Note: the PDK is modified. The flow below ran on ASAP7 with modified .lib files, in which the cells' delays, pin capacitances and power were randomly rescaled. The results are therefore not those of the original ASAP7. The other PDK files (.lef, .gds, wire RC) are unchanged.

===== config.mk =====
export PLATFORM = asap7
export DESIGN_NAME = mem_stage
export DESIGN_NICKNAME = d
export VERILOG_FILES = /design/src/rtl/mem_stage_pkg.sv /design/src/rtl/mem_wait_timer.sv /design/src/rtl/mem_stage.sv
export SDC_FILE = /design/constraint.sdc
export NUM_CORES = 1
export LEC_CHECK = 0
export BUFFER_PORTS_ARGS = -buffer_cell BUFx2_ASAP7_75t_R
export CAP_MARGIN = 20
export CORE_MARGIN = 1.5
export CORE_UTILIZATION = 35
export CORNER = TC
export CTS_CLUSTER_SIZE = 25
export DETAILED_ROUTE_END_ITERATION = 12
export PLACE_DENSITY_LB_ADDON = 0.2
export SLEW_MARGIN = 20
export SYNTH_ARGS = -nofsm -noshare
export SYNTH_HDL_FRONTEND = slang
export SYNTH_HIERARCHICAL = 1
export SYNTH_MINIMUM_KEEP_SIZE = 0
export SYNTH_SLANG_ARGS = --single-unit
export TC_NLDM_LIB_FILES = /design/modified/asap7sc7p5t_AO_RVT_TT_nldm_211120.lib /design/modified/asap7sc7p5t_INVBUF_RVT_TT_nldm_220122.lib /design/modified/asap7sc7p5t_OA_RVT_TT_nldm_211120.lib /design/modified/asap7sc7p5t_SIMPLE_RVT_TT_nldm_211120.lib /design/modified/asap7sc7p5t_SEQ_RVT_TT_nldm_220123.lib

===== constraint.sdc =====
# times in ps, capacitances in fF
create_clock -name clk -period 560 [get_ports clk]
set_clock_uncertainty 5 [all_clocks]
set_input_delay 112 -clock clk [delete_from_list [all_inputs] [get_ports clk]]
set_output_delay 112 -clock clk [all_outputs]
set_load 1 [all_outputs]

===== src/rtl/mem_stage_pkg.sv =====
// Shared definitions for the memory-access stage: decode-flag bit positions,
// FSM state encoding and the writeback-source select.
package mem_stage_pkg;

    localparam int CTRL_W = 10;

    // ex_ctrl bit positions; the first-listed flag (compute) sits in the MSB
    localparam int CTRL_HLT         = 0;
    localparam int CTRL_PCS         = 1;
    localparam int CTRL_BR          = 2;
    localparam int CTRL_B           = 3;
    localparam int CTRL_LLB         = 4;
    localparam int CTRL_LHB         = 5;
    localparam int CTRL_SW          = 6;
    localparam int CTRL_LW          = 7;
    localparam int CTRL_COMPUTE_IMM = 8;
    localparam int CTRL_COMPUTE     = 9;

    typedef enum logic {
        ST_IDLE = 1'b0,
        ST_BUSY = 1'b1
    } state_t;

    typedef enum logic [1:0] {
        WB_SEL_ALU = 2'd0,
        WB_SEL_MEM = 2'd1,
        WB_SEL_PC  = 2'd2
    } wb_sel_t;

    function automatic wb_sel_t wb_select(input logic [CTRL_W-1:0] ctrl);
        if (ctrl[CTRL_LW])
            return WB_SEL_MEM;
        else if (ctrl[CTRL_PCS])
            return WB_SEL_PC;
        else
            return WB_SEL_ALU;
    endfunction

endpackage


===== src/rtl/mem_wait_timer.sv =====
// Wait-cycle counter for an outstanding memory transfer: clears when idle, counts while enabled,
// saturates at all-ones. hit is combinational from the count (same-cycle timeout compare).
module mem_wait_timer #(
    parameter int CNT_W   = 7,
    parameter int TIMEOUT = 64
) (
    input  logic clk,
    input  logic rst,
    input  logic clr,
    input  logic en,
    output logic hit
);

    localparam logic [CNT_W-1:0] CNT_MAX = '1;
    localparam logic [CNT_W-1:0] CNT_LAST = CNT_W'(TIMEOUT - 1);

    logic [CNT_W-1:0] cnt;

    always_ff @(posedge clk or negedge rst) begin
        if (!rst)
            cnt <= '0;
        else if (clr)
            cnt <= '0;
        else if (en && cnt != CNT_MAX)
            cnt <= cnt + 1'b1;
    end

    assign hit = (cnt == CNT_LAST);

endmodule


===== src/rtl/mem_stage.sv =====
// Memory-access stage: LW/SW over a req/ack port, writeback registered into MEM/WB (1 cycle).
// Holds upstream via stall while a transfer is outstanding; aborts after TIMEOUT wait cycles.
module mem_stage
    import mem_stage_pkg::*;
#(
    parameter int DATA_W  = 16,
    parameter int RADDR_W = 4,
    parameter int TIMEOUT = 64,
    parameter int CNT_W   = 7
) (
    input  logic               clk,
    input  logic               rst,
    input  logic [DATA_W-1:0]  ex_pc,
    input  logic [DATA_W-1:0]  ex_alu,
    input  logic [15:0]        ex_instr,
    input  logic [DATA_W-1:0]  ex_rf2,
    input  logic [CTRL_W-1:0]  ex_ctrl,
    output logic               stall,
    output logic               mem_req,
    output logic               mem_we,
    output logic [DATA_W-1:0]  mem_addr,
    output logic [DATA_W-1:0]  mem_wdata,
    input  logic               mem_ack,
    input  logic [DATA_W-1:0]  mem_rdata,
    output logic               wb_wen,
    output logic [RADDR_W-1:0] wb_dst,
    output logic [DATA_W-1:0]  wb_data,
    output logic               wb_hlt,
    output logic               mem_err
);

    state_t            state;
    logic              valid;
    logic              is_mem;
    logic              busy;
    logic              hit;
    logic              timeout;
    logic              wen_nxt;
    logic [DATA_W-1:0] data_nxt;
    logic              unused_instr_bits;

    assign valid   = |ex_ctrl;
    assign is_mem  = valid & (ex_ctrl[CTRL_LW] | ex_ctrl[CTRL_SW]);
    assign busy    = (state == ST_BUSY);
    assign timeout = busy & hit & ~mem_ack;

    // Gated by rst so the request drops the instant reset asserts, even with a LW still presented.
    assign mem_req   = rst & ((~busy & is_mem) | busy) & ~timeout;
    assign stall     = mem_req & ~mem_ack;
    assign mem_we    = ex_ctrl[CTRL_SW];
    assign mem_addr  = ex_alu;
    assign mem_wdata = ex_rf2;

    assign unused_instr_bits = ^{ex_instr[15:12], ex_instr[7:0]};

    mem_wait_timer #(
        .CNT_W   (CNT_W),
        .TIMEOUT (TIMEOUT)
    ) u_timer (
        .clk (clk),
        .rst (rst),
        .clr (~busy),
        .en  (busy),
        .hit (hit)
    );

    always_ff @(posedge clk or negedge rst) begin
        if (!rst) begin
            state <= ST_IDLE;
        end else begin
            case (state)
                ST_IDLE: if (mem_req && !mem_ack) state <= ST_BUSY;
                ST_BUSY: if (mem_ack || timeout)  state <= ST_IDLE;
                default: state <= ST_IDLE;
            endcase
        end
    end

    always_ff @(posedge clk or negedge rst) begin
        if (!rst)
            mem_err <= 1'b0;
        else if (timeout)
            mem_err <= 1'b1;
    end

    assign wen_nxt = ex_ctrl[CTRL_COMPUTE] | ex_ctrl[CTRL_COMPUTE_IMM] | ex_ctrl[CTRL_LW]
                   | ex_ctrl[CTRL_LHB] | ex_ctrl[CTRL_LLB] | ex_ctrl[CTRL_PCS];

    always_comb begin
        data_nxt = ex_alu;
        case (wb_select(ex_ctrl))
            WB_SEL_MEM: data_nxt = mem_rdata;
            WB_SEL_PC:  data_nxt = ex_pc;
            default:    data_nxt = ex_alu;
        endcase
    end

    // A stalled or aborted instruction retires into WB as a bubble.
    always_ff @(posedge clk or negedge rst) begin
        if (!rst) begin
            wb_wen  <= 1'b0;
            wb_dst  <= '0;
            wb_data <= '0;
            wb_hlt  <= 1'b0;
        end else if (stall || timeout) begin
            wb_wen  <= 1'b0;
            wb_dst  <= '0;
            wb_data <= '0;
            wb_hlt  <= 1'b0;
        end else begin
            wb_wen  <= wen_nxt;
            wb_dst  <= ex_instr[11:8];
            wb_data <= data_nxt;
            wb_hlt  <= ex_ctrl[CTRL_HLT];
        end
    end

endmodule

===== asap7_excerpts/config.mk =====
# Excerpt of asap7/config.mk
# The design's config.mk overrides what is set with ?=.
export DONT_USE_CELLS          = *x1p*_ASAP7* *xp*_ASAP7*
export DONT_USE_CELLS          += SDF* ICG*
export IO_PLACER_H             ?= M4
export IO_PLACER_V             ?= M5
export PLACE_DENSITY ?= 0.60
export MIN_ROUTING_LAYER       ?= M2
export MIN_CLK_ROUTING_LAYER   ?= M4
export MAX_ROUTING_LAYER       ?= M7

===== asap7_excerpts/tech.lef =====
# Excerpt of asap7/lef/asap7_tech_1x_201209.lef
LAYER M1
  TYPE ROUTING ;
  DIRECTION VERTICAL ;
  PITCH 0.036 ;
  WIDTH 0.018 ;
END M1
LAYER M2
  TYPE ROUTING ;
  DIRECTION HORIZONTAL ;
  WIDTH 0.018 ;
  PITCH 0.045 0.036 ;
END M2
LAYER M3
  TYPE ROUTING ;
  DIRECTION VERTICAL ;
  PITCH 0.036 ;
  WIDTH 0.018 ;
END M3
LAYER M4
  TYPE ROUTING ;
  DIRECTION HORIZONTAL ;
  PITCH 0.048 ;
  WIDTH 0.024 ;
END M4
LAYER M5
  TYPE ROUTING ;
  DIRECTION VERTICAL ;
  PITCH 0.048 ;
  WIDTH 0.024 ;
END M5
LAYER M6
  TYPE ROUTING ;
  DIRECTION HORIZONTAL ;
  PITCH 0.064 ;
  WIDTH 0.032 ;
END M6
LAYER M7
  TYPE ROUTING ;
  DIRECTION VERTICAL ;
  PITCH 0.064 ;
  WIDTH 0.032 ;
  TYPE ROUTING ;
  DIRECTION VERTICAL ;
END M7
# Excerpt of asap7/lef/asap7sc7p5t_28_R_1x_220121a.lef
SITE asap7sc7p5t
  CLASS CORE ;
  SIZE 0.054 BY 0.270 ;
END asap7sc7p5t

===== asap7_excerpts/setRC.tcl =====
# Excerpt of asap7/setRC.tcl
# kohm/um and fF/um, for estimates until the routed wires are extracted.
set_layer_rc -layer M2 -resistance 4.62311E-02 -capacitance 1.84542E-01
set_layer_rc -layer M3 -resistance 3.63251E-02 -capacitance 1.53955E-01
set_layer_rc -layer M4 -resistance 2.03083E-02 -capacitance 1.89434E-01
set_layer_rc -layer M5 -resistance 1.93005E-02 -capacitance 1.71593E-01
set_layer_rc -layer M6 -resistance 1.18619E-02 -capacitance 1.76146E-01
set_layer_rc -layer M7 -resistance 1.25311E-02 -capacitance 1.47030E-01
set_wire_rc -signal -resistance 3.23151E-02 -capacitance 1.73323E-01
set_wire_rc -clock -resistance 5.13971E-02 -capacitance 1.44549E-01

===== asap7_excerpts/modified/cells.lib =====
/* modified .lib (not the original values) */
/* An excerpt, not the whole library; the values are the modified ones that the flow read. It holds,
   for a selection of cell families, the type with the most total area after synthesis (run 1). Some
   cells of the worst setup path after synthesis (run 1) are included. Some of that path's arcs have
   their delay table, with only the index points near the path's slews and loads. Further tables are
   examples, with their first few index points only. All files have the units and conditions of the
   first. Other cells, attributes and tables are omitted. */
/* /design/modified/asap7sc7p5t_AO_RVT_TT_nldm_211120.lib (modified) */
library (asap7sc7p5t_AO_RVT_TT_nldm_211120) {
  delay_model : table_lookup;
  capacitive_load_unit (1,ff);
  leakage_power_unit : "1pW";
  time_unit : "1ps";
  voltage_unit : "1V";
  nom_voltage : 0.7;
  lu_table_template (delay_template_7x7_x1) {
    variable_1 : input_net_transition;
    variable_2 : total_output_net_capacitance;
  }
  cell (AO21x1_ASAP7_75t_R) {
    area : 0.08748;
    leakage_power () {
      value : 185.639;
    }
    pin (Y) {
      direction : output;
      function : "(A1 * A2) + (B)";
      max_capacitance : 46.08;
      timing () {
        related_pin : "A2";
        timing_sense : positive_unate;
        timing_type : combinational;
        cell_rise (delay_template_7x7_x1) {
          index_1 ("40, 80");
          index_2 ("0.72, 1.44");
          values ( \
            "24.2247, 27.4592", \
            "29.5562, 32.8375" \
          );
        }
      }
    }
    pin (A1) {
      direction : input;
      capacitance : 0.628308;
      rise_capacitance : 0.628308;
      fall_capacitance : 0.618651;
    }
    pin (A2) {
      direction : input;
      capacitance : 0.644123;
      rise_capacitance : 0.644123;
      fall_capacitance : 0.643659;
    }
    pin (B) {
      direction : input;
      capacitance : 0.644933;
      rise_capacitance : 0.637896;
      fall_capacitance : 0.644933;
    }
  }
}
/* /design/modified/asap7sc7p5t_INVBUF_RVT_TT_nldm_220122.lib (modified) */
library (asap7sc7p5t_INVBUF_RVT_TT_nldm_211120) {
  lu_table_template (delay_template_7x7_x1) {
    variable_1 : input_net_transition;
    variable_2 : total_output_net_capacitance;
  }
  power_lut_template (power_template_7x7_x1) {
    variable_1 : input_transition_time;
    variable_2 : total_output_net_capacitance;
  }
  cell (BUFx2_ASAP7_75t_R) {
    area : 0.0729;
    leakage_power () {
      value : 249.66;
    }
    pin (Y) {
      direction : output;
      function : "A";
      max_capacitance : 92.16;
      timing () {
        related_pin : "A";
        timing_sense : positive_unate;
        timing_type : combinational;
        cell_rise (delay_template_7x7_x1) {
          index_1 ("5, 10, 20");
          index_2 ("1.44, 2.88, 5.76");
          values ( \
            "17.9961, 21.5194, 27.8686", \
            "19.8851, 23.3345, 29.7999", \
            "23.3181, 26.7908, 33.1119" \
          );
        }
      }
      internal_power () {
        related_pin : "A";
        rise_power (power_template_7x7_x1) {
          index_1 ("5, 10");
          index_2 ("1.44, 2.88");
          values ( \
            "0.208552, 0.218525", \
            "0.204178, 0.213323" \
          );
        }
      }
    }
    pin (A) {
      direction : input;
      capacitance : 0.550307;
      rise_capacitance : 0.550307;
      fall_capacitance : 0.550257;
    }
  }
  cell (INVx1_ASAP7_75t_R) {
    area : 0.04374;
    leakage_power () {
      value : 59.3442;
    }
    pin (Y) {
      direction : output;
      function : "!A";
      max_capacitance : 46.08;
      timing () {
        related_pin : "A";
        timing_sense : negative_unate;
        timing_type : combinational;
        cell_fall (delay_template_7x7_x1) {
          index_1 ("10, 20");
          index_2 ("0.72, 1.44");
          values ( \
            "6.47894, 8.53406", \
            "8.48912, 11.2344" \
          );
        }
      }
    }
    pin (A) {
      direction : input;
      capacitance : 0.750113;
      rise_capacitance : 0.750113;
      fall_capacitance : 0.749773;
    }
  }
}
/* /design/modified/asap7sc7p5t_OA_RVT_TT_nldm_211120.lib (modified) */
library (asap7sc7p5t_OA_RVT_TT_nldm_211120) {
  lu_table_template (delay_template_7x7_x1) {
    variable_1 : input_net_transition;
    variable_2 : total_output_net_capacitance;
  }
  power_lut_template (power_template_7x7_x1) {
    variable_1 : input_transition_time;
    variable_2 : total_output_net_capacitance;
  }
  cell (OA211x2_ASAP7_75t_R) {
    area : 0.11664;
    leakage_power () {
      value : 335.906;
    }
    pin (Y) {
      direction : output;
      function : "(A1 * B * C) + (A2 * B * C)";
      max_capacitance : 92.16;
      timing () {
        related_pin : "A1";
        timing_sense : positive_unate;
        timing_type : combinational;
        cell_rise (delay_template_7x7_x1) {
          index_1 ("5, 10");
          index_2 ("1.44, 2.88, 5.76");
          values ( \
            "32.5615, 37.7435, 46.3954", \
            "34.3055, 39.494, 48.1356" \
          );
        }
      }
      internal_power () {
        related_pin : "C";
        when : "(!A1 * A2 * B)";
        rise_power (power_template_7x7_x1) {
          index_1 ("5, 10");
          index_2 ("1.44, 2.88");
          values ( \
            "0.211643, 0.218595", \
            "0.209426, 0.216535" \
          );
        }
      }
    }
    pin (A1) {
      direction : input;
      capacitance : 0.502735;
      rise_capacitance : 0.497617;
      fall_capacitance : 0.502735;
    }
    pin (A2) {
      direction : input;
      capacitance : 0.532415;
      rise_capacitance : 0.532151;
      fall_capacitance : 0.532415;
    }
    pin (B) {
      direction : input;
      capacitance : 0.405626;
      rise_capacitance : 0.405626;
      fall_capacitance : 0.399175;
    }
    pin (C) {
      direction : input;
      capacitance : 0.416588;
      rise_capacitance : 0.416588;
      fall_capacitance : 0.407732;
    }
  }
}
/* /design/modified/asap7sc7p5t_SIMPLE_RVT_TT_nldm_211120.lib (modified) */
library (asap7sc7p5t_SIMPLE_RVT_TT_nldm_211120) {
  lu_table_template (delay_template_7x7_x1) {
    variable_1 : input_net_transition;
    variable_2 : total_output_net_capacitance;
  }
  cell (AND2x2_ASAP7_75t_R) {
    area : 0.08748;
    leakage_power () {
      value : 296.576;
    }
    pin (Y) {
      direction : output;
      function : "(A * B)";
      max_capacitance : 92.16;
    }
    pin (A) {
      direction : input;
      capacitance : 0.65249;
      rise_capacitance : 0.65249;
      fall_capacitance : 0.634639;
    }
    pin (B) {
      direction : input;
      capacitance : 0.710535;
      rise_capacitance : 0.710134;
      fall_capacitance : 0.710535;
    }
  }
  cell (AND3x1_ASAP7_75t_R) {
    area : 0.08748;
    pin (Y) {
      direction : output;
      function : "(A * B * C)";
      max_capacitance : 46.08;
      timing () {
        related_pin : "C";
        timing_sense : positive_unate;
        timing_type : combinational;
        cell_rise (delay_template_7x7_x1) {
          index_1 ("10, 20, 40, 80");
          index_2 ("1.44, 2.88, 5.76");
          values ( \
            "40.6387, 50.0073, 67.138", \
            "43.164, 52.51, 69.6316", \
            "47.5046, 56.9909, 74.1953", \
            "54.0654, 63.7282, 81.2832" \
          );
        }
      }
    }
    pin (A) {
      direction : input;
      capacitance : 0.796169;
      rise_capacitance : 0.795288;
      fall_capacitance : 0.796169;
    }
    pin (B) {
      direction : input;
      capacitance : 0.74657;
      rise_capacitance : 0.74657;
      fall_capacitance : 0.730486;
    }
    pin (C) {
      direction : input;
      capacitance : 0.745591;
      rise_capacitance : 0.745591;
      fall_capacitance : 0.728024;
    }
  }
  cell (NAND2x1_ASAP7_75t_R) {
    area : 0.08748;
    leakage_power () {
      value : 93.9726;
    }
    pin (Y) {
      direction : output;
      function : "(!A) + (!B)";
      max_capacitance : 46.08;
      timing () {
        related_pin : "A";
        timing_sense : negative_unate;
        timing_type : combinational;
        cell_rise (delay_template_7x7_x1) {
          index_1 ("5, 10");
          index_2 ("0.72, 1.44");
          values ( \
            "13.8015, 17.7439", \
            "16.083, 20.1548" \
          );
        }
      }
    }
    pin (A) {
      direction : input;
      capacitance : 0.990183;
      rise_capacitance : 0.990183;
      fall_capacitance : 0.953971;
    }
    pin (B) {
      direction : input;
      capacitance : 0.990331;
      rise_capacitance : 0.988843;
      fall_capacitance : 0.990331;
    }
  }
  cell (NOR3x2_ASAP7_75t_R) {
    area : 0.2916;
    leakage_power () {
      value : 327.901;
    }
    pin (Y) {
      direction : output;
      function : "(!A * !B * !C)";
      max_capacitance : 92.16;
      timing () {
        related_pin : "A";
        timing_sense : negative_unate;
        timing_type : combinational;
        cell_rise (delay_template_7x7_x1) {
          index_1 ("5, 10, 20");
          index_2 ("1.44, 2.88, 5.76");
          values ( \
            "11.7422, 15.514, 22.7946", \
            "13.4187, 17.1706, 24.634", \
            "16.5912, 20.9026, 28.2455" \
          );
        }
      }
    }
    pin (A) {
      direction : input;
      capacitance : 2.79599;
      rise_capacitance : 2.79599;
      fall_capacitance : 2.78776;
    }
    pin (B) {
      direction : input;
      capacitance : 2.73435;
      rise_capacitance : 2.62733;
      fall_capacitance : 2.73435;
    }
    pin (C) {
      direction : input;
      capacitance : 2.52239;
      rise_capacitance : 2.40365;
      fall_capacitance : 2.52239;
    }
  }
  cell (OR2x2_ASAP7_75t_R) {
    area : 0.08748;
    leakage_power () {
      value : 180.223;
    }
    pin (Y) {
      direction : output;
      function : "(A) + (B)";
      max_capacitance : 92.16;
      timing () {
        related_pin : "B";
        timing_sense : positive_unate;
        timing_type : combinational;
        cell_rise (delay_template_7x7_x1) {
          index_1 ("5, 10, 20");
          index_2 ("1.44, 2.88, 5.76");
          values ( \
            "24.4997, 29.1536, 37.4911", \
            "26.8273, 31.5629, 39.8917", \
            "31.4173, 36.0281, 44.3335" \
          );
        }
      }
    }
    pin (A) {
      direction : input;
      capacitance : 0.719538;
      rise_capacitance : 0.70355;
      fall_capacitance : 0.719538;
    }
    pin (B) {
      direction : input;
      capacitance : 0.739485;
      rise_capacitance : 0.739485;
      fall_capacitance : 0.737774;
    }
  }
  cell (OR5x2_ASAP7_75t_R) {
    area : 0.13122;
    pin (Y) {
      direction : output;
      function : "(A) + (B) + (C) + (D) + (E)";
      max_capacitance : 92.16;
      timing () {
        related_pin : "A";
        timing_sense : positive_unate;
        timing_type : combinational;
        cell_fall (delay_template_7x7_x1) {
          index_1 ("20, 40, 80");
          index_2 ("2.88, 5.76");
          values ( \
            "75.7239, 86.8568", \
            "82.4387, 93.5776", \
            "97.1951, 108.365" \
          );
        }
      }
    }
    pin (A) {
      direction : input;
      capacitance : 0.734289;
      rise_capacitance : 0.734289;
      fall_capacitance : 0.731245;
    }
    pin (B) {
      direction : input;
      capacitance : 0.666659;
      rise_capacitance : 0.650205;
      fall_capacitance : 0.666659;
    }
    pin (C) {
      direction : input;
      capacitance : 0.66404;
      rise_capacitance : 0.647297;
      fall_capacitance : 0.66404;
    }
    pin (D) {
      direction : input;
      capacitance : 0.666196;
      rise_capacitance : 0.648314;
      fall_capacitance : 0.666196;
    }
    pin (E) {
      direction : input;
      capacitance : 0.718794;
      rise_capacitance : 0.699638;
      fall_capacitance : 0.718794;
    }
  }
  cell (TIEHIx1_ASAP7_75t_R) {
    area : 0.04374;
    leakage_power () {
      value : 1.6046;
    }
    pin (H) {
      direction : output;
      function : "1";
    }
  }
}
/* /design/modified/asap7sc7p5t_SEQ_RVT_TT_nldm_220123.lib (modified) */
library (asap7sc7p5t_SEQ_RVT_TT_nldm_220123) {
  lu_table_template (delay_template_7x7) {
    variable_1 : input_net_transition;
    variable_2 : total_output_net_capacitance;
  }
  power_lut_template (passive_power_template_7x1) {
    variable_1 : input_transition_time;
  }
  cell (DFFASRHQNx1_ASAP7_75t_R) {
    area : 0.37908;
    leakage_power () {
      value : 308.754;
    }
    pin (QN) {
      direction : output;
      function : "IQN";
      max_capacitance : 46.08;
      timing () {
        related_pin : "CLK";
        timing_sense : non_unate;
        timing_type : rising_edge;
        cell_fall (delay_template_7x7) {
          index_1 ("5, 10, 20");
          index_2 ("2.88, 5.76");
          values ( \
            "102.168, 122.581", \
            "104.797, 125.209", \
            "109.905, 130.321" \
          );
        }
      }
    }
    pin (CLK) {
      direction : input;
      capacitance : 0.611027;
      rise_capacitance : 0.611027;
      fall_capacitance : 0.608647;
      internal_power () {
        when : "(!D * !RESETN * !SETN * !QN)";
        rise_power (passive_power_template_7x1) {
          index_1 ("5, 10, 20");
          values ( \
            "0.456594, 0.451625, 0.44328" \
          );
        }
      }
    }
    pin (D) {
      direction : input;
      capacitance : 0.741416;
      rise_capacitance : 0.741416;
      fall_capacitance : 0.737557;
    }
    pin (RESETN) {
      direction : input;
      capacitance : 0.976523;
      rise_capacitance : 0.976523;
      fall_capacitance : 0.973268;
    }
    pin (SETN) {
      direction : input;
      capacitance : 1.42487;
      rise_capacitance : 1.42196;
      fall_capacitance : 1.42487;
    }
    ff (IQN,IQNN) {
      clear : "!SETN";
      clocked_on : "CLK";
      next_state : "!D";
      preset : "!RESETN";
    }
  }
}

(results with the modified .lib)
* Yosys cells after proc, flatten, opt, wreduce, memory -nomap -nowiden
Cells that the tools add are included.
** Cells by class
- Reduce and logical (&&, ||, !) cells :: 6
- Muxes and demuxes :: 12
- Add/subtract/negate cells :: 1
- Equal/unequal tests :: 5
- Bitwise logic cells :: 17
** Operator list (number)
- one-hot mux 16 bit (2 select lines) :: 1
- two-way mux 16 bit :: 1
- two-way mux 7 bit :: 2
- OR reduction 10 bit :: 1
- adder 7 x 1 -> 7 bit (second input constant) :: 1
- bitwise AND 1 bit :: 7
- == test 7 x 6 -> 1 bit (second input constant) :: 1
- != test 7 bit (second input constant) :: 1
- bitwise OR 1 bit :: 7
- two-way mux 1 bit :: 4
- two-way mux 2 bit :: 2
- two-way mux 4 bit :: 1
- inverter 1 bit :: 3
- == test 2 x 1 -> 1 bit (second input constant) :: 1
- == test 2 bit (second input constant) :: 1
- logical AND 1 bit :: 2
- logical OR 1 bit :: 2
- != test 2 x 1 -> 1 bit (second input constant) :: 1
- one-hot mux 1 bit (2 select lines) :: 1
- logical NOT 1 bit :: 1
** Storage, ports and cells
- Input port bits :: 93
- Flip-flop bits (word level) :: 31
- Output and inout port bits :: 58
- Word-level logic and storage cells :: 48

* Depth between registers and ports, before layout
Gate-level depths: netlist (run 1).
- Depth after elaboration :: 9
- Depth in mapped cells :: 7
- Mapped depth without buffers :: 6

* Hierarchy
Netlist (run 1), hierarchy kept.
** Modules (own cells, without submodules)
- mem_stage :: sequential area each 9.098 sq um, cells an instance 176, instances 1, area each 21.622 sq um
- mem_wait_timer :: sequential area each 2.654 sq um, cells an instance 38, instances 1, area each 5.599 sq um

* Least setup slack after synthesis (run 1)
Ideal clock, no wire load.
- Path type :: flip-flop to output port
- Start :: register u_timer.cnt[0]
- End :: output stall
- Arrival :: 360.0 ps
- Cell stages (with the launch flop) :: 7
- Path slack :: 83.0 ps
- Path buffers :: 0
- Required time :: 443.0 ps
- Cell sequence :: DFFASRHQNx1 OR5x2 INVx1 AND3x1 AO21x1 OR2x2 INVx1
** On the way
- Word-level cells in the longest chain between the ends :: 6
** RTL lines
- start, declared :: RTL line mem_wait_timer.sv:17 : logic [CNT_W-1:0] cnt;
- start signal, assigned :: RTL line mem_wait_timer.sv:25 : cnt <= cnt + 1'b1;
- == test 7 x 6 -> 1 bit :: RTL line mem_wait_timer.sv:28 : assign hit = (cnt == CNT_LAST);
- net hit :: RTL line mem_stage.sv:36 : logic hit;
- bitwise AND 1 bit (2 in series) :: RTL line mem_stage.sv:45 : assign timeout = busy & hit & ~mem_ack;
- inverter 1 bit :: RTL line mem_stage.sv:48 : assign mem_req = rst & ((~busy & is_mem) | busy) & ~timeout;
- bitwise AND 1 bit :: RTL line mem_stage.sv:48
- bitwise AND 1 bit :: RTL line mem_stage.sv:49 : assign stall = mem_req & ~mem_ack;
- end, declared :: RTL line mem_stage.sv:18 : output logic stall,
The timed path passes the listed nets, and every way through them passes these cells.

* Worst setup path in the final report (run 1)
- Start :: register u_timer.cnt[3]
- End :: output stall
Same word-level chain as after synthesis.

* Use of the excerpt's cells after synthesis (run 1)
** Cells by type
- DFFASRHQNx1 :: number 31, area 11.751 sq um
- BUFx2 :: number 37, area 2.697 sq um
- OA211x2 :: number 19, area 2.216 sq um
- AND2x2 :: number 22, area 1.925 sq um
- AO21x1 :: number 19, area 1.662 sq um
- OR2x2 :: number 18, area 1.575 sq um
- INVx1 :: number 31, area 1.356 sq um
- NAND2x1 :: number 5, area 0.437 sq um
- NOR3x2 :: number 1, area 0.292 sq um
- AND3x1 :: number 2, area 0.175 sq um
- OR5x2 :: number 1, area 0.131 sq um
- TIEHIx1 :: number 2, area 0.087 sq um
- other types (13) :: number 26, area 2.916 sq um
- all cells :: number 214, area 27.221 sq um

* Slew, load and delay along the worst setup path after synthesis (run 1)
Ideal clock, no wire load.
** Launch
- Path type :: flip-flop to output port
- Launch clock arrival :: 0.0 ps
** Arc by arc
- DFFASRHQNx1 :: pins CLK->QN, edge in and out rise->fall, input transition 0.0 ps, load capacitance 4.73 fF, cell delay 112.7 ps
- OR5x2 :: pins A->Y, edge in and out fall->fall, input transition 75.9 ps, load capacitance 4.86 fF, cell delay 103.4 ps
- INVx1 :: pins A->Y, edge in and out fall->rise, input transition 45.8 ps, load capacitance 1.39 fF, cell delay 18.0 ps
- AND3x1 :: pins C->Y, edge in and out rise->rise, input transition 20.5 ps, load capacitance 4.27 fF, cell delay 60.9 ps
- AO21x1 :: pins A2->Y, edge in and out rise->rise, input transition 62.0 ps, load capacitance 0.74 fF, cell delay 27.3 ps
- OR2x2 :: pins B->Y, edge in and out rise->rise, input transition 12.0 ps, load capacitance 1.74 fF, cell delay 28.7 ps
- INVx1 :: pins A->Y, edge in and out rise->fall, input transition 18.3 ps, load capacitance 1.00 fF, cell delay 9.2 ps
** End of the path
- Arrival :: 360.0 ps
- Required time :: 443.0 ps
- Path slack :: 83.0 ps

(results with the modified .lib)
==> impl_metrics.toml, run 1 <==
[worst_setup_path]
worst-path-max-fanout = 5
crit_path_start_kind = "flip-flop"
rr_endpoint = "wb_data[5]$_DFF_PN0_"
worstSetupEndpointType = "output pin"
critical_path_required_ps = 443
timing.rr.start = "u_timer/cnt[3]$_DFFE_PN0P_"
worst_path_most_repeated_cell = "INVx1"
cpPeakStageDelay_ps = 106
critical_path_class = "reg2out"
sequence_of_cells_on_the_critical_path = "OR5x2 > INVx1 > AND3x2 > AO21x1 > OR2x2 > INVx1 > BUFx2"
reg2reg_depth = 6
worst-endpoint-arrival_ps = 425
r2r_slack_ps = 131
worst_path_max_delay_cell = "DFFASRHQNx1"

[place]
finalWeightedCongestion = 0.5491
detailed_place_hpwl_microns = 525.3
placement.io_buffers = 104

[grt]
grtUsageTotal_pct = 5.245
first_pass_grt_wire_length_microns = 932
globalRouteOverflowTotal = 0
number_of_global_route_vias_before_repair = 2054
grt_start_max_net_pins = 32

[floorplanning]
die_h_microns = 11.82
ioPinCount = 151
die_width_microns = 11.82
coreArea_sq_um = 76.05
fp.dieArea_sq_um = 139.7
initial_core_util_pct = 35.79
placement_rows = 32

[clock_tree]
clock-root-buffer = "BUFx2"
clkSinkCount = 31
hold_buffers = 0
numCtsBuffers = 5
clk_latency_ps = 57
htree_num_levels = 2
worst_setup_hold_path_clk_slew_ps = 40
cts_tree = "built"
clock_path_buffers = 2

[timing]
rsz_0062_raised_after_global_routing = "false"
timing.slew.headroom_pct = 63.10
finalSetupTns_ps = 0
final_min_period_over_clock_period_pct = 96.76
final_period_minus_worst_setup_slack_ps = 541.9
final_setup_fails = 0
fmaxAchievable_mhz = 1846
tightestPinTransition_ps = 118.1
final_hold_violation_count = 0
timing.final.max_slew_violations = 0
whs_ps = 60.76

[synth]
ys_warn_count = 33
netlist_area_sq_um = 27.22
postSynth.asyncResetShare_pct = 100.0
postSynthRegisterBits = 31
postSynth.topFlopCell = "DFFASRHQNx1"
netlist_instances = 214
seq_area_frac_synth_pct = 43.17
synth.avg_cell_area_sq_um = 0.1272
yosys.cell_types.count = 25

[hold_path]
worst_hold_path.endpoint = "wb_dst[0]$_DFF_PN0_"
hp-class = "in2reg"
hold_path_startpoint = "ex_instr[8]"
hold_path_depth = 2

[routing]
num_vias = 2039
route.final.wire_length_microns = 600
drt_pass1_iterations = 5
final_antenna_net_count = 0
route.detailed.vias_per_inst = 5.310
post-route-drc-count = 0
drt_first_iter_violations = 27
detailed_route_wire_length_per_cell_microns = 1.563

[power_and_ir_drop]
switching_share_pct = 26.80
comb_power_share_pct = 25.9
share_clk_of_total_power_pct = 23.9
cell_internal_pwr_mw = 0.1347
power_per_cell_area_nw_per_um2 = 5164
netSwitchingPower_mw = 0.04932
worst_ir_drop_vdd_v = 0.001093
leakage_component_of_the_power_nw = 38.50
power.share.sequential_pct = 50.2

[run]
max_cap_violations = 0

[run_status]
outcome = "complete, no violations"

[finish]
fin_nets = 412
drive_above_1_share_pct = 58.13
insertedDiodeCount = 0
leading_cell_type_in_the_layout_fill_and_taps_excluded = "BUFx2"
fraction_of_the_core_area_covered_by_cells_at_the_end_of_the_flow_pct = 46.86
synthToLayoutAreaGrowth_pct = 30.90
final_cell_mix = "BUFx2 (109), INVx1 (31), DFFASRHQNx1 (31), TIEHIx1 (31), AND2x2 (22)"
## how the worst max path moves through the flow
stage | startpoint | endpoint | slack, ps | depth (start not counted)
after CTS | u_timer/cnt[3]$_DFFE_PN0P_ | stall | 8 | 7
after floorplan | u_timer/cnt[0]$_DFFE_PN0P_ | stall | 83 | 6
after detailed placement | u_timer/cnt[2]$_DFFE_PN0P_ | stall | 65 | 7
final | u_timer/cnt[3]$_DFFE_PN0P_ | stall | 18 | 7
after global placement | u_timer/cnt[2]$_DFFE_PN0P_ | stall | 67 | 7
after global routing | u_timer/cnt[2]$_DFFE_PN0P_ | stall | 7 | 7
## kinds of logic (layout without fill, tap and decap cells)
| logic type | after synthesis | in the layout | share of synthesized area (%) |
|---|---|---|---|
| buffers and inverters | 75 | 152 | 18.43 |
| AOI/OAI and AO/OA | 43 | 43 | 16.55 |
| other | 2 | 31 | 0.3214 |
| and+or+nand+nor | 63 | 63 | 21.53 |
| DFF | 31 | 31 | 43.17 |
## registers in the layout, summed over array words and instances (netlist names)
register / flops
busy: 1
mem_err: 1
u_timer/cnt: 7
wb_data: 16
wb_dst: 4
wb_hlt: 1
wb_wen: 1
## critical path, delay by kind of cell, from the launching register on
family,cells,cell delay (ps)
and+or+nand+nor,3,189
buffers and inverters,3,47
DFF,1,106
AOI/OAI and AO/OA,1,25
## routing by layer
layer | track usage, % | wire [microns] | up-vias
M1 | - | - | 827
M2 | 8.477 | 173 | 965
M3 | 10.06 | 261 | 143
M4 | 3.241 | 76 | 100
M5 | 4.322 | 87 | 4
M6 | 0.09083 | 0 | 0
M7 | 0 | 0 | -
## power groups by stage
stage / combinational [mW] / clock (mW) / sequential [mW]
2_1_floorplan: 0.0332 / 0 / 0.0955
3_3_place_gp: 0.0479 / 0 / 0.0954
3_5_place_dp: 0.0482 / 0 / 0.0954
4_1_cts: 0.0482 / 0.0451 / 0.0925
5_1_grt: 0.0502 / 0.0471 / 0.0926
6_report: 0.0477 / 0.0439 / 0.0925
## per-stage QoR
step	total power [mW]	instance area [sq um]	setup WS, ps	cells
4_1_cts	0.1858	35.53	7.525	383
5_1_grt	0.1899	35.63	6.886	384
2_1_floorplan	0.1287	28.49	82.98	243
3_3_place_gp	0.1433	34.66	67.36	372
3_5_place_dp	0.1436	34.66	64.63	372
6_report	0.1840	35.63	18.15	384
## repair_timing
action | in CTS | in global routing
gates resized for setup | 0 | 1
setup endpoints to repair | 1 | 1
hold endpoints to repair | 0 | 0
setup buffers | 3 | 1
pin swaps | 0 | 0
## cell usage after synthesis, types with 2 or more instances
library cell | count | area share, %
OR4x1 | 3 | 1.1
INVx1 | 31 | 5.0
OR3x1 | 5 | 1.6
OA211x2 | 19 | 8.1
DFFASRHQNx1 | 31 | 43
OR2x2 | 18 | 5.8
INVx2 | 2 | 0.43
AND3x1 | 2 | 0.64
AOI21x1 | 2 | 0.86
BUFx2 | 37 | 9.9
NOR2x1 | 3 | 0.96
BUFx6f | 4 | 2.1
NAND2x1 | 5 | 1.6
TIEHIx1 | 2 | 0.32
AO21x1 | 19 | 6.1
AND2x2 | 22 | 7.1
## final cells by class
cell class,instances,area [sq um]
clock buffer,6,0.4520
inverter,33,1.473
multi-input combinational,106,10.38
tap,64,1.866
timing repair buffer,111,8.194
tie,31,1.356
fill,465,40.42
sequential,31,11.75
clock inverter,2,0.1604
Power figures use the tool's default switching activity.
==> inputs of run 2 (changes only) <==
--- a/constraint.sdc
+++ b/constraint.sdc
@@ -5,2 +5,2 @@
 set_output_delay 112 -clock clk [all_outputs]
-set_load 1 [all_outputs]
+set_load 0.5 [all_outputs]
(results with the modified .lib)
==> run 2 against run 1 <==
Against the previous run: via count decreased by 0.20%; critical path depth increased by 1; combinational power decreased by 3%; maximum frequency increased by 0.76%; die area unchanged; first-iteration DRC count increased by 44%; hold slack improved by 1.8 ps; global-route usage increased by 0.071 points; largest cell class unchanged; count of clock-buffer cells in the layout unchanged; largest power group unchanged.
==> impl_metrics.toml, run 2 (synthesized netlist as in run 1, its figures left out) <==
[place]
detailed_place_hpwl_microns = 523.9
finalWeightedCongestion = 0.5484
placement.io_buffers = 104
placed_cells_incl_taps = 372
dpl_cell_area_sq_um = 34.66

[finish]
layoutNonFillerInstCount = 382
final_cell_mix = "BUFx2 (109), INVx1 (31), DFFASRHQNx1 (31), TIEHIx1 (31), AND2x2 (22)"
largest_register = "wb_data"
synthToLayoutAreaGrowth_pct = 30.48
final_cell_area_sq_um = 35.52
layout.filler_cells = 475
insertedDiodeCount = 0
fraction_of_the_core_area_covered_by_cells_at_the_end_of_the_flow_pct = 46.70
fin_nets = 411
drive_above_1_share_pct = 57.86
leading_cell_type_in_the_layout_fill_and_taps_excluded = "BUFx2"
largest_registers = "wb_data (16), u_timer/cnt (7), wb_dst (4)"
largest_register_ffs = 16

[routing]
route.final.wire_length_microns = 602
drt-m2-wl_microns = 184
detailed_route_wire_length_per_cell_microns = 1.576
drt_first_iter_violations = 39
final_antenna_net_count = 0
route.detailed.vias_per_inst = 5.327
drt_pass1_iterations = 2
num_vias = 2035
wl_m3_microns = 262
wl_m4_microns = 71
post-route-drc-count = 0

[worst_setup_path]
sequence_of_cells_on_the_critical_path = "BUFx3 > OR5x2 > INVx1 > AND3x2 > AO21x1 > OR2x2 > INVx1 > BUFx2"
crit_path_start_kind = "flip-flop"
worstPathBufferInverterCount = 4
cpPeakStageDelay_ps = 94
critical_path_required_ps = 443
critical_path_class = "reg2out"
worstSetupEndpointType = "output pin"
critPathTopFamily = "simple AND/OR/NAND/NOR gates"
worst_path_max_delay_cell = "DFFASRHQNx1"
worst-endpoint-arrival_ps = 421
worst_path_most_repeated_cell = "INVx1"
worst-path-max-fanout = 5

[grt]
grtUsageTotal_pct = 5.316
grt_start_max_net_pins = 32
globalRouteOverflowTotal = 0
number_of_global_route_vias_before_repair = 2022
first_pass_grt_wire_length_microns = 941

[floorplanning]
die_width_microns = 11.82
placement_rows = 32
die_h_microns = 11.82
initial_core_util_pct = 35.79
fp.dieArea_sq_um = 139.7
ioPinCount = 151
coreArea_sq_um = 76.05

[hold_path]
hp-class = "in2async"

[timing]
rsz_0062_raised_after_global_routing = "false"
timing.final.max_slew_violations = 0
final_setup_fails = 0
fmaxAchievable_mhz = 1859
final_hold_violation_count = 0
tightestPinTransition_ps = 116.8
finalSetupTns_ps = 0
timing.slew.headroom_pct = 63.49
final_period_minus_worst_setup_slack_ps = 537.8
final_min_period_over_clock_period_pct = 96.03

[power_and_ir_drop]
power_per_cell_area_nw_per_um2 = 5142
power.share.sequential_pct = 50.7
comb_power_share_pct = 25.3
cell_internal_pwr_mw = 0.1360
netSwitchingPower_mw = 0.04661
leakage_component_of_the_power_nw = 38.19
switching_share_pct = 25.52
finalPower_mw = 0.1826
worst_ir_drop_vdd_v = 0.001036
share_clk_of_total_power_pct = 24.0

[clock_tree]
cts_tree = "built"
clock_path_buffers = 2
numCtsBuffers = 5
clk_latency_ps = 57
hold_buffers = 0
htree_num_levels = 2
clkSinkCount = 31
clock-root-buffer = "BUFx2"
worst_setup_hold_path_clk_slew_ps = 39

[run]
max_cap_violations = 0

[run_status]
outcome = "complete, no violations"
## run 2: layout make-up
| cell class | instances | area, sq um | area share (%) |
|---|---|---|---|
| inverter | 33 | 1.473 | 4.146 |
| tap | 64 | 1.866 | 5.255 |
| multi-input combinational | 106 | 10.38 | 29.23 |
| timing repair buffer | 110 | 8.106 | 22.82 |
| sequential | 31 | 11.75 | 33.09 |
| clock inverter | 1 | 0.07290 | 0.2053 |
| clock buffer | 6 | 0.5103 | 1.437 |
| tie | 31 | 1.356 | 3.818 |
## run 2: worst paths after layout
check	cells past startpoint	slack [ps]	end	startpoint
setup reg to reg	7	131	wb_data[4]$_DFF_PN0_	u_timer/cnt[2]$_DFFE_PN0P_
max in group asynchronous	2	447	wb_data[9]$_DFF_PN0_	rst
min in group clk	2	64	wb_dst[3]$_DFF_PN0_	ex_instr[11]
setup / recovery	8	22	stall	u_timer/cnt[2]$_DFFE_PN0P_
hold reg to reg	2	80	mem_err$_DFFE_PN0P_	mem_err$_DFFE_PN0P_
hold / removal	2	63	u_timer/cnt[0]$_DFFE_PN0P_	rst
## run 2: layer usage
metal | global-route usage (%) | part of all wire (%)
M7 | 0 | 0
M6 | 0.09083 | 0
M5 | 4.203 | 14
M4 | 3.414 | 12
M3 | 9.969 | 44
M2 | 8.901 | 31
## run 2: per-stage QoR
stage | setup slack, ps | hold WS, ps
6_report | 22.21 | 62.51
2_1_floorplan | 84.80 | 74.83
5_1_grt | 11.58 | 58.84
3_5_place_dp | 66.24 | 85.05
4_1_cts | 3.117 | 62.40
3_3_place_gp | 68.44 | 84.47
## run 2: worst register-to-register path, stage by stage, from the launching register on
cell and delay (ps):
DFFASRHQNx1 94, BUFx3 30, OR5x2 85, INVx1 17
AND3x2 58, NAND2x1 18, AO21x2 46, OA211x2 71
## run 2: power by group through the flow
stage | sequential (mW) | clock [mW] | combinational, mW
CTS | 0.0925 | 0.0447 | 0.0469
global route | 0.0927 | 0.0466 | 0.0490
detailed placement | 0.0954 | 0 | 0.0468
finish | 0.0925 | 0.0438 | 0.0463
floorplan | 0.0955 | 0 | 0.0315
global placement | 0.0954 | 0 | 0.0466
## run 2: what timing repair did
action | 4_1_cts | 5_1_grt
resized for setup | 1 | 0
setup buffers | 1 | 2
endpoints found under the setup margin | 1 | 1
pin swaps | 0 | 1
==> inputs of run 3 (changes only) <==
ABC_AREA = 1   (was default)
(results with the modified .lib)
==> run 3 against run 2 <==
Against the previous run: worst setup slack better by 0.061 ps; count of clock-buffer cells in the layout stayed put; maximum frequency hardly changed; final area up 14%; register-to-register slack improved by 24 ps; core utilization is 0.064 points lower; via count grew 9.6%; non-clock buffer count is 5 higher.
==> impl_metrics.toml, run 3 <==
[grt]
number_of_global_route_vias_before_repair = 2237
globalRouteOverflowTotal = 0
first_pass_grt_wire_length_microns = 1023
grt_start_max_net_pins = 32
grtUsageTotal_pct = 5.243

[timing]
timing.final.max_slew_violations = 0
rsz_0062_raised_after_global_routing = "false"
final_setup_fails = 0
finalSetupTns_ps = 0
timing.slew.headroom_pct = 61.69
tightestPinTransition_ps = 122.6
final_min_period_over_clock_period_pct = 96.02
final_period_minus_worst_setup_slack_ps = 537.7
fmaxAchievable_mhz = 1860
final_hold_violation_count = 0

[power_and_ir_drop]
power_per_cell_area_nw_per_um2 = 4570
comb_power_share_pct = 27.0
power.share.sequential_pct = 49.3
netSwitchingPower_mw = 0.05256
worst_ir_drop_vdd_v = 0.001053
finalPower_mw = 0.1849
share_clk_of_total_power_pct = 23.7
switching_share_pct = 28.43
leakage_component_of_the_power_nw = 43.51
cell_internal_pwr_mw = 0.1323

[clock_tree]
clock-root-buffer = "BUFx2"
clkSinkCount = 31
clk_latency_ps = 56
cts_tree = "built"
clock_path_buffers = 2
htree_num_levels = 2
numCtsBuffers = 5
worst_setup_hold_path_clk_slew_ps = 37

[finish]
largest_register = "wb_data"
largest_registers = "wb_data (16), u_timer/cnt (7), wb_dst (4)"
drive_above_1_share_pct = 40.53
largest_register_ffs = 16
insertedDiodeCount = 0
fraction_of_the_core_area_covered_by_cells_at_the_end_of_the_flow_pct = 46.64
fin_nets = 473
synthToLayoutAreaGrowth_pct = 28.77
layoutNonFillerInstCount = 448
final_cell_area_sq_um = 40.46
leading_cell_type_in_the_layout_fill_and_taps_excluded = "BUFx2"
final_cell_mix = "BUFx2 (109), INVx1 (60), NOR2x1 (50)"

[worst_setup_path]
worstSetupEndpointType = "output pin"
worst-path-max-fanout = 4
critical_path_class = "reg2out"
critical_path_required_ps = 443
crit_path_start_kind = "flip-flop"
worst-endpoint-arrival_ps = 421

[floorplanning]
initial_core_util_pct = 36.22
ioPinCount = 151
placement_rows = 34
die_h_microns = 12.47
die_width_microns = 12.47
fp.dieArea_sq_um = 155.6
coreArea_sq_um = 86.75

[hold_path]
hp-class = "in2reg"

[synth]
ys_warn_count = 33
synth.avg_cell_area_sq_um = 0.1168
seq_area_frac_synth_pct = 37.40
yosysTopAreaCellShare_pct = 37.40
postSynth.topFlopCell = "DFFASRHQNx1"
netlist_area_sq_um = 31.42
synth.area.top_cells = "DFFASRHQNx1 (37%), NOR2x1 (14%), INVx1 (8.4%), BUFx2 (8.1%), OAI21x1 (7.4%)"
postSynthRegisterBits = 31
synth_commonest_cells = "INVx1 (60), NOR2x1 (51), BUFx2 (35)"
postSynth.asyncResetShare_pct = 100.0
synth_most_common_cell = "INVx1"
yosys.cell_types.count = 21
synthDominantAreaCellType = "DFFASRHQNx1"
netlist_instances = 269

[place]
detailed_place_hpwl_microns = 553.8
placement.io_buffers = 104
finalWeightedCongestion = 0.5146
placed_cells_incl_taps = 434
dpl_cell_area_sq_um = 39.21

[run]
max_cap_violations = 0

[routing]
route.detailed.vias_per_inst = 4.980
route.final.wire_length_microns = 660
drt_pass1_iterations = 2
detailed_route_wire_length_per_cell_microns = 1.473
post-route-drc-count = 0
final_antenna_net_count = 0
num_vias = 2231
drt_first_iter_violations = 30

[run_status]
outcome = "complete, no violations"
[run 3: changes by cell type after synthesis, sizes merged, moves of 3 or more]
cell | before | now
AND2 | 22 | 19
AO21 | 20 | 0
AOI21 | 2 | 9
INV | 33 | 61
NAND2 | 5 | 24
NOR2 | 3 | 55
OA211 | 19 | 0
OAI21 | 1 | 20
OR2 | 18 | 1
OR3 | 6 | 0
OR4 | 3 | 0
[run 3: kinds of logic after synthesis]
logic type / count (synthesis) / synth area share (%)
AOI/OAI and AO/OA: 34 / 13.27
xor gates and xnor gates: 1 / 0.5104
buffers and inverters: 101 / 19.40
DFF: 31 / 37.40
other: 2 / 0.2784
and+or+nand+nor: 100 / 29.14
[run 3: final cells by class]
| class | instances | area, sq um |
|---|---|---|
| Tie cell | 31 | 1.356 |
| Fill cell | 511 | 46.29 |
| Clock buffer | 6 | 0.5103 |
| Sequential cell | 31 | 11.75 |
| Multi-Input combinational cell | 135 | 13.54 |
| Timing Repair Buffer | 115 | 8.544 |
| Inverter | 61 | 2.697 |
| Tap cell | 68 | 1.983 |
| Clock inverter | 1 | 0.07290 |
[run 3: layer usage]
| metal | routed length (microns) | up-vias | share of wire (%) | track usage [%] |
|---|---|---|---|---|
| M1 | - | 931 | - | - |
| M2 | 216 | 1077 | 33 | 9.735 |
| M3 | 264 | 136 | 40 | 9.165 |
| M4 | 85 | 81 | 13 | 3.387 |
| M5 | 93 | 6 | 14 | 3.861 |
| M6 | 0 | 0 | 0 | 0.08210 |
| M7 | 0 | - | 0 | 0 |
[run 3: metrics by stage]
step | setup WS (ps) | hold slack, ps
2_1_floorplan | 72.28 | 74.83
3_3_place_gp | 72.81 | 82.51
3_5_place_dp | 68.99 | 82.29
4_1_cts | 3.871 | 52.81
5_1_grt | 5.139 | 50.45
6_report | 22.27 | 55.15
[run 3: final timing paths]
| path | from | endpoint | slack, ps | cells after the start |
|---|---|---|---|---|
| worst max register to register | u_timer/cnt[1]$_DFFE_PN0P_ | wb_data[13]$_DFF_PN0_ | 155 | 8 |
| worst min-delay path | ex_instr[9] | wb_dst[1]$_DFF_PN0_ | 55 | 3 |
| max in group asynchronous | rst | wb_data[3]$_DFF_PN0_ | 445 | 2 |
| worst min register to register | mem_err$_DFFE_PN0P_ | mem_err$_DFFE_PN0P_ | 80 | 1 |
| worst max-delay path | u_timer/cnt[1]$_DFFE_PN0P_ | mem_req | 22 | 8 |
| min in group asynchronous | rst | wb_hlt$_DFF_PN0_ | 61 | 2 |
[run 3: critical path, stage by stage, from the launching register on]
cell	delay, ps
DFFASRHQNx1	111
NOR2x2	35
NAND2x2	32
NOR2x2	24
AND2x2	41
NAND2x1	30
OR2x2	40
AND2x2	31
BUFx2	19
[run 3: power by group through the flow]
| stage | sequential, mW | combinational [mW] | clock (mW) |
|---|---|---|---|
| after detailed placement | 0.0940 | 0.0501 | 0 |
| after CTS | 0.0911 | 0.0504 | 0.0450 |
| after floorplan | 0.0940 | 0.0340 | 0 |
| after global routing | 0.0912 | 0.0532 | 0.0474 |
| after global placement | 0.0940 | 0.0499 | 0 |
| final | 0.0911 | 0.0500 | 0.0439 |
[run 3: what timing repair did]
| item | 4_1_cts | 5_1_grt |
|---|---|---|
| setup buffers | 1 | 6 |
| gates resized for setup | 0 | 1 |
| cloned | 0 | 0 |
| hold buffers | 0 | 0 |
| pin swaps | 0 | 1 |
| endpoints found under the setup margin | 1 | 1 |
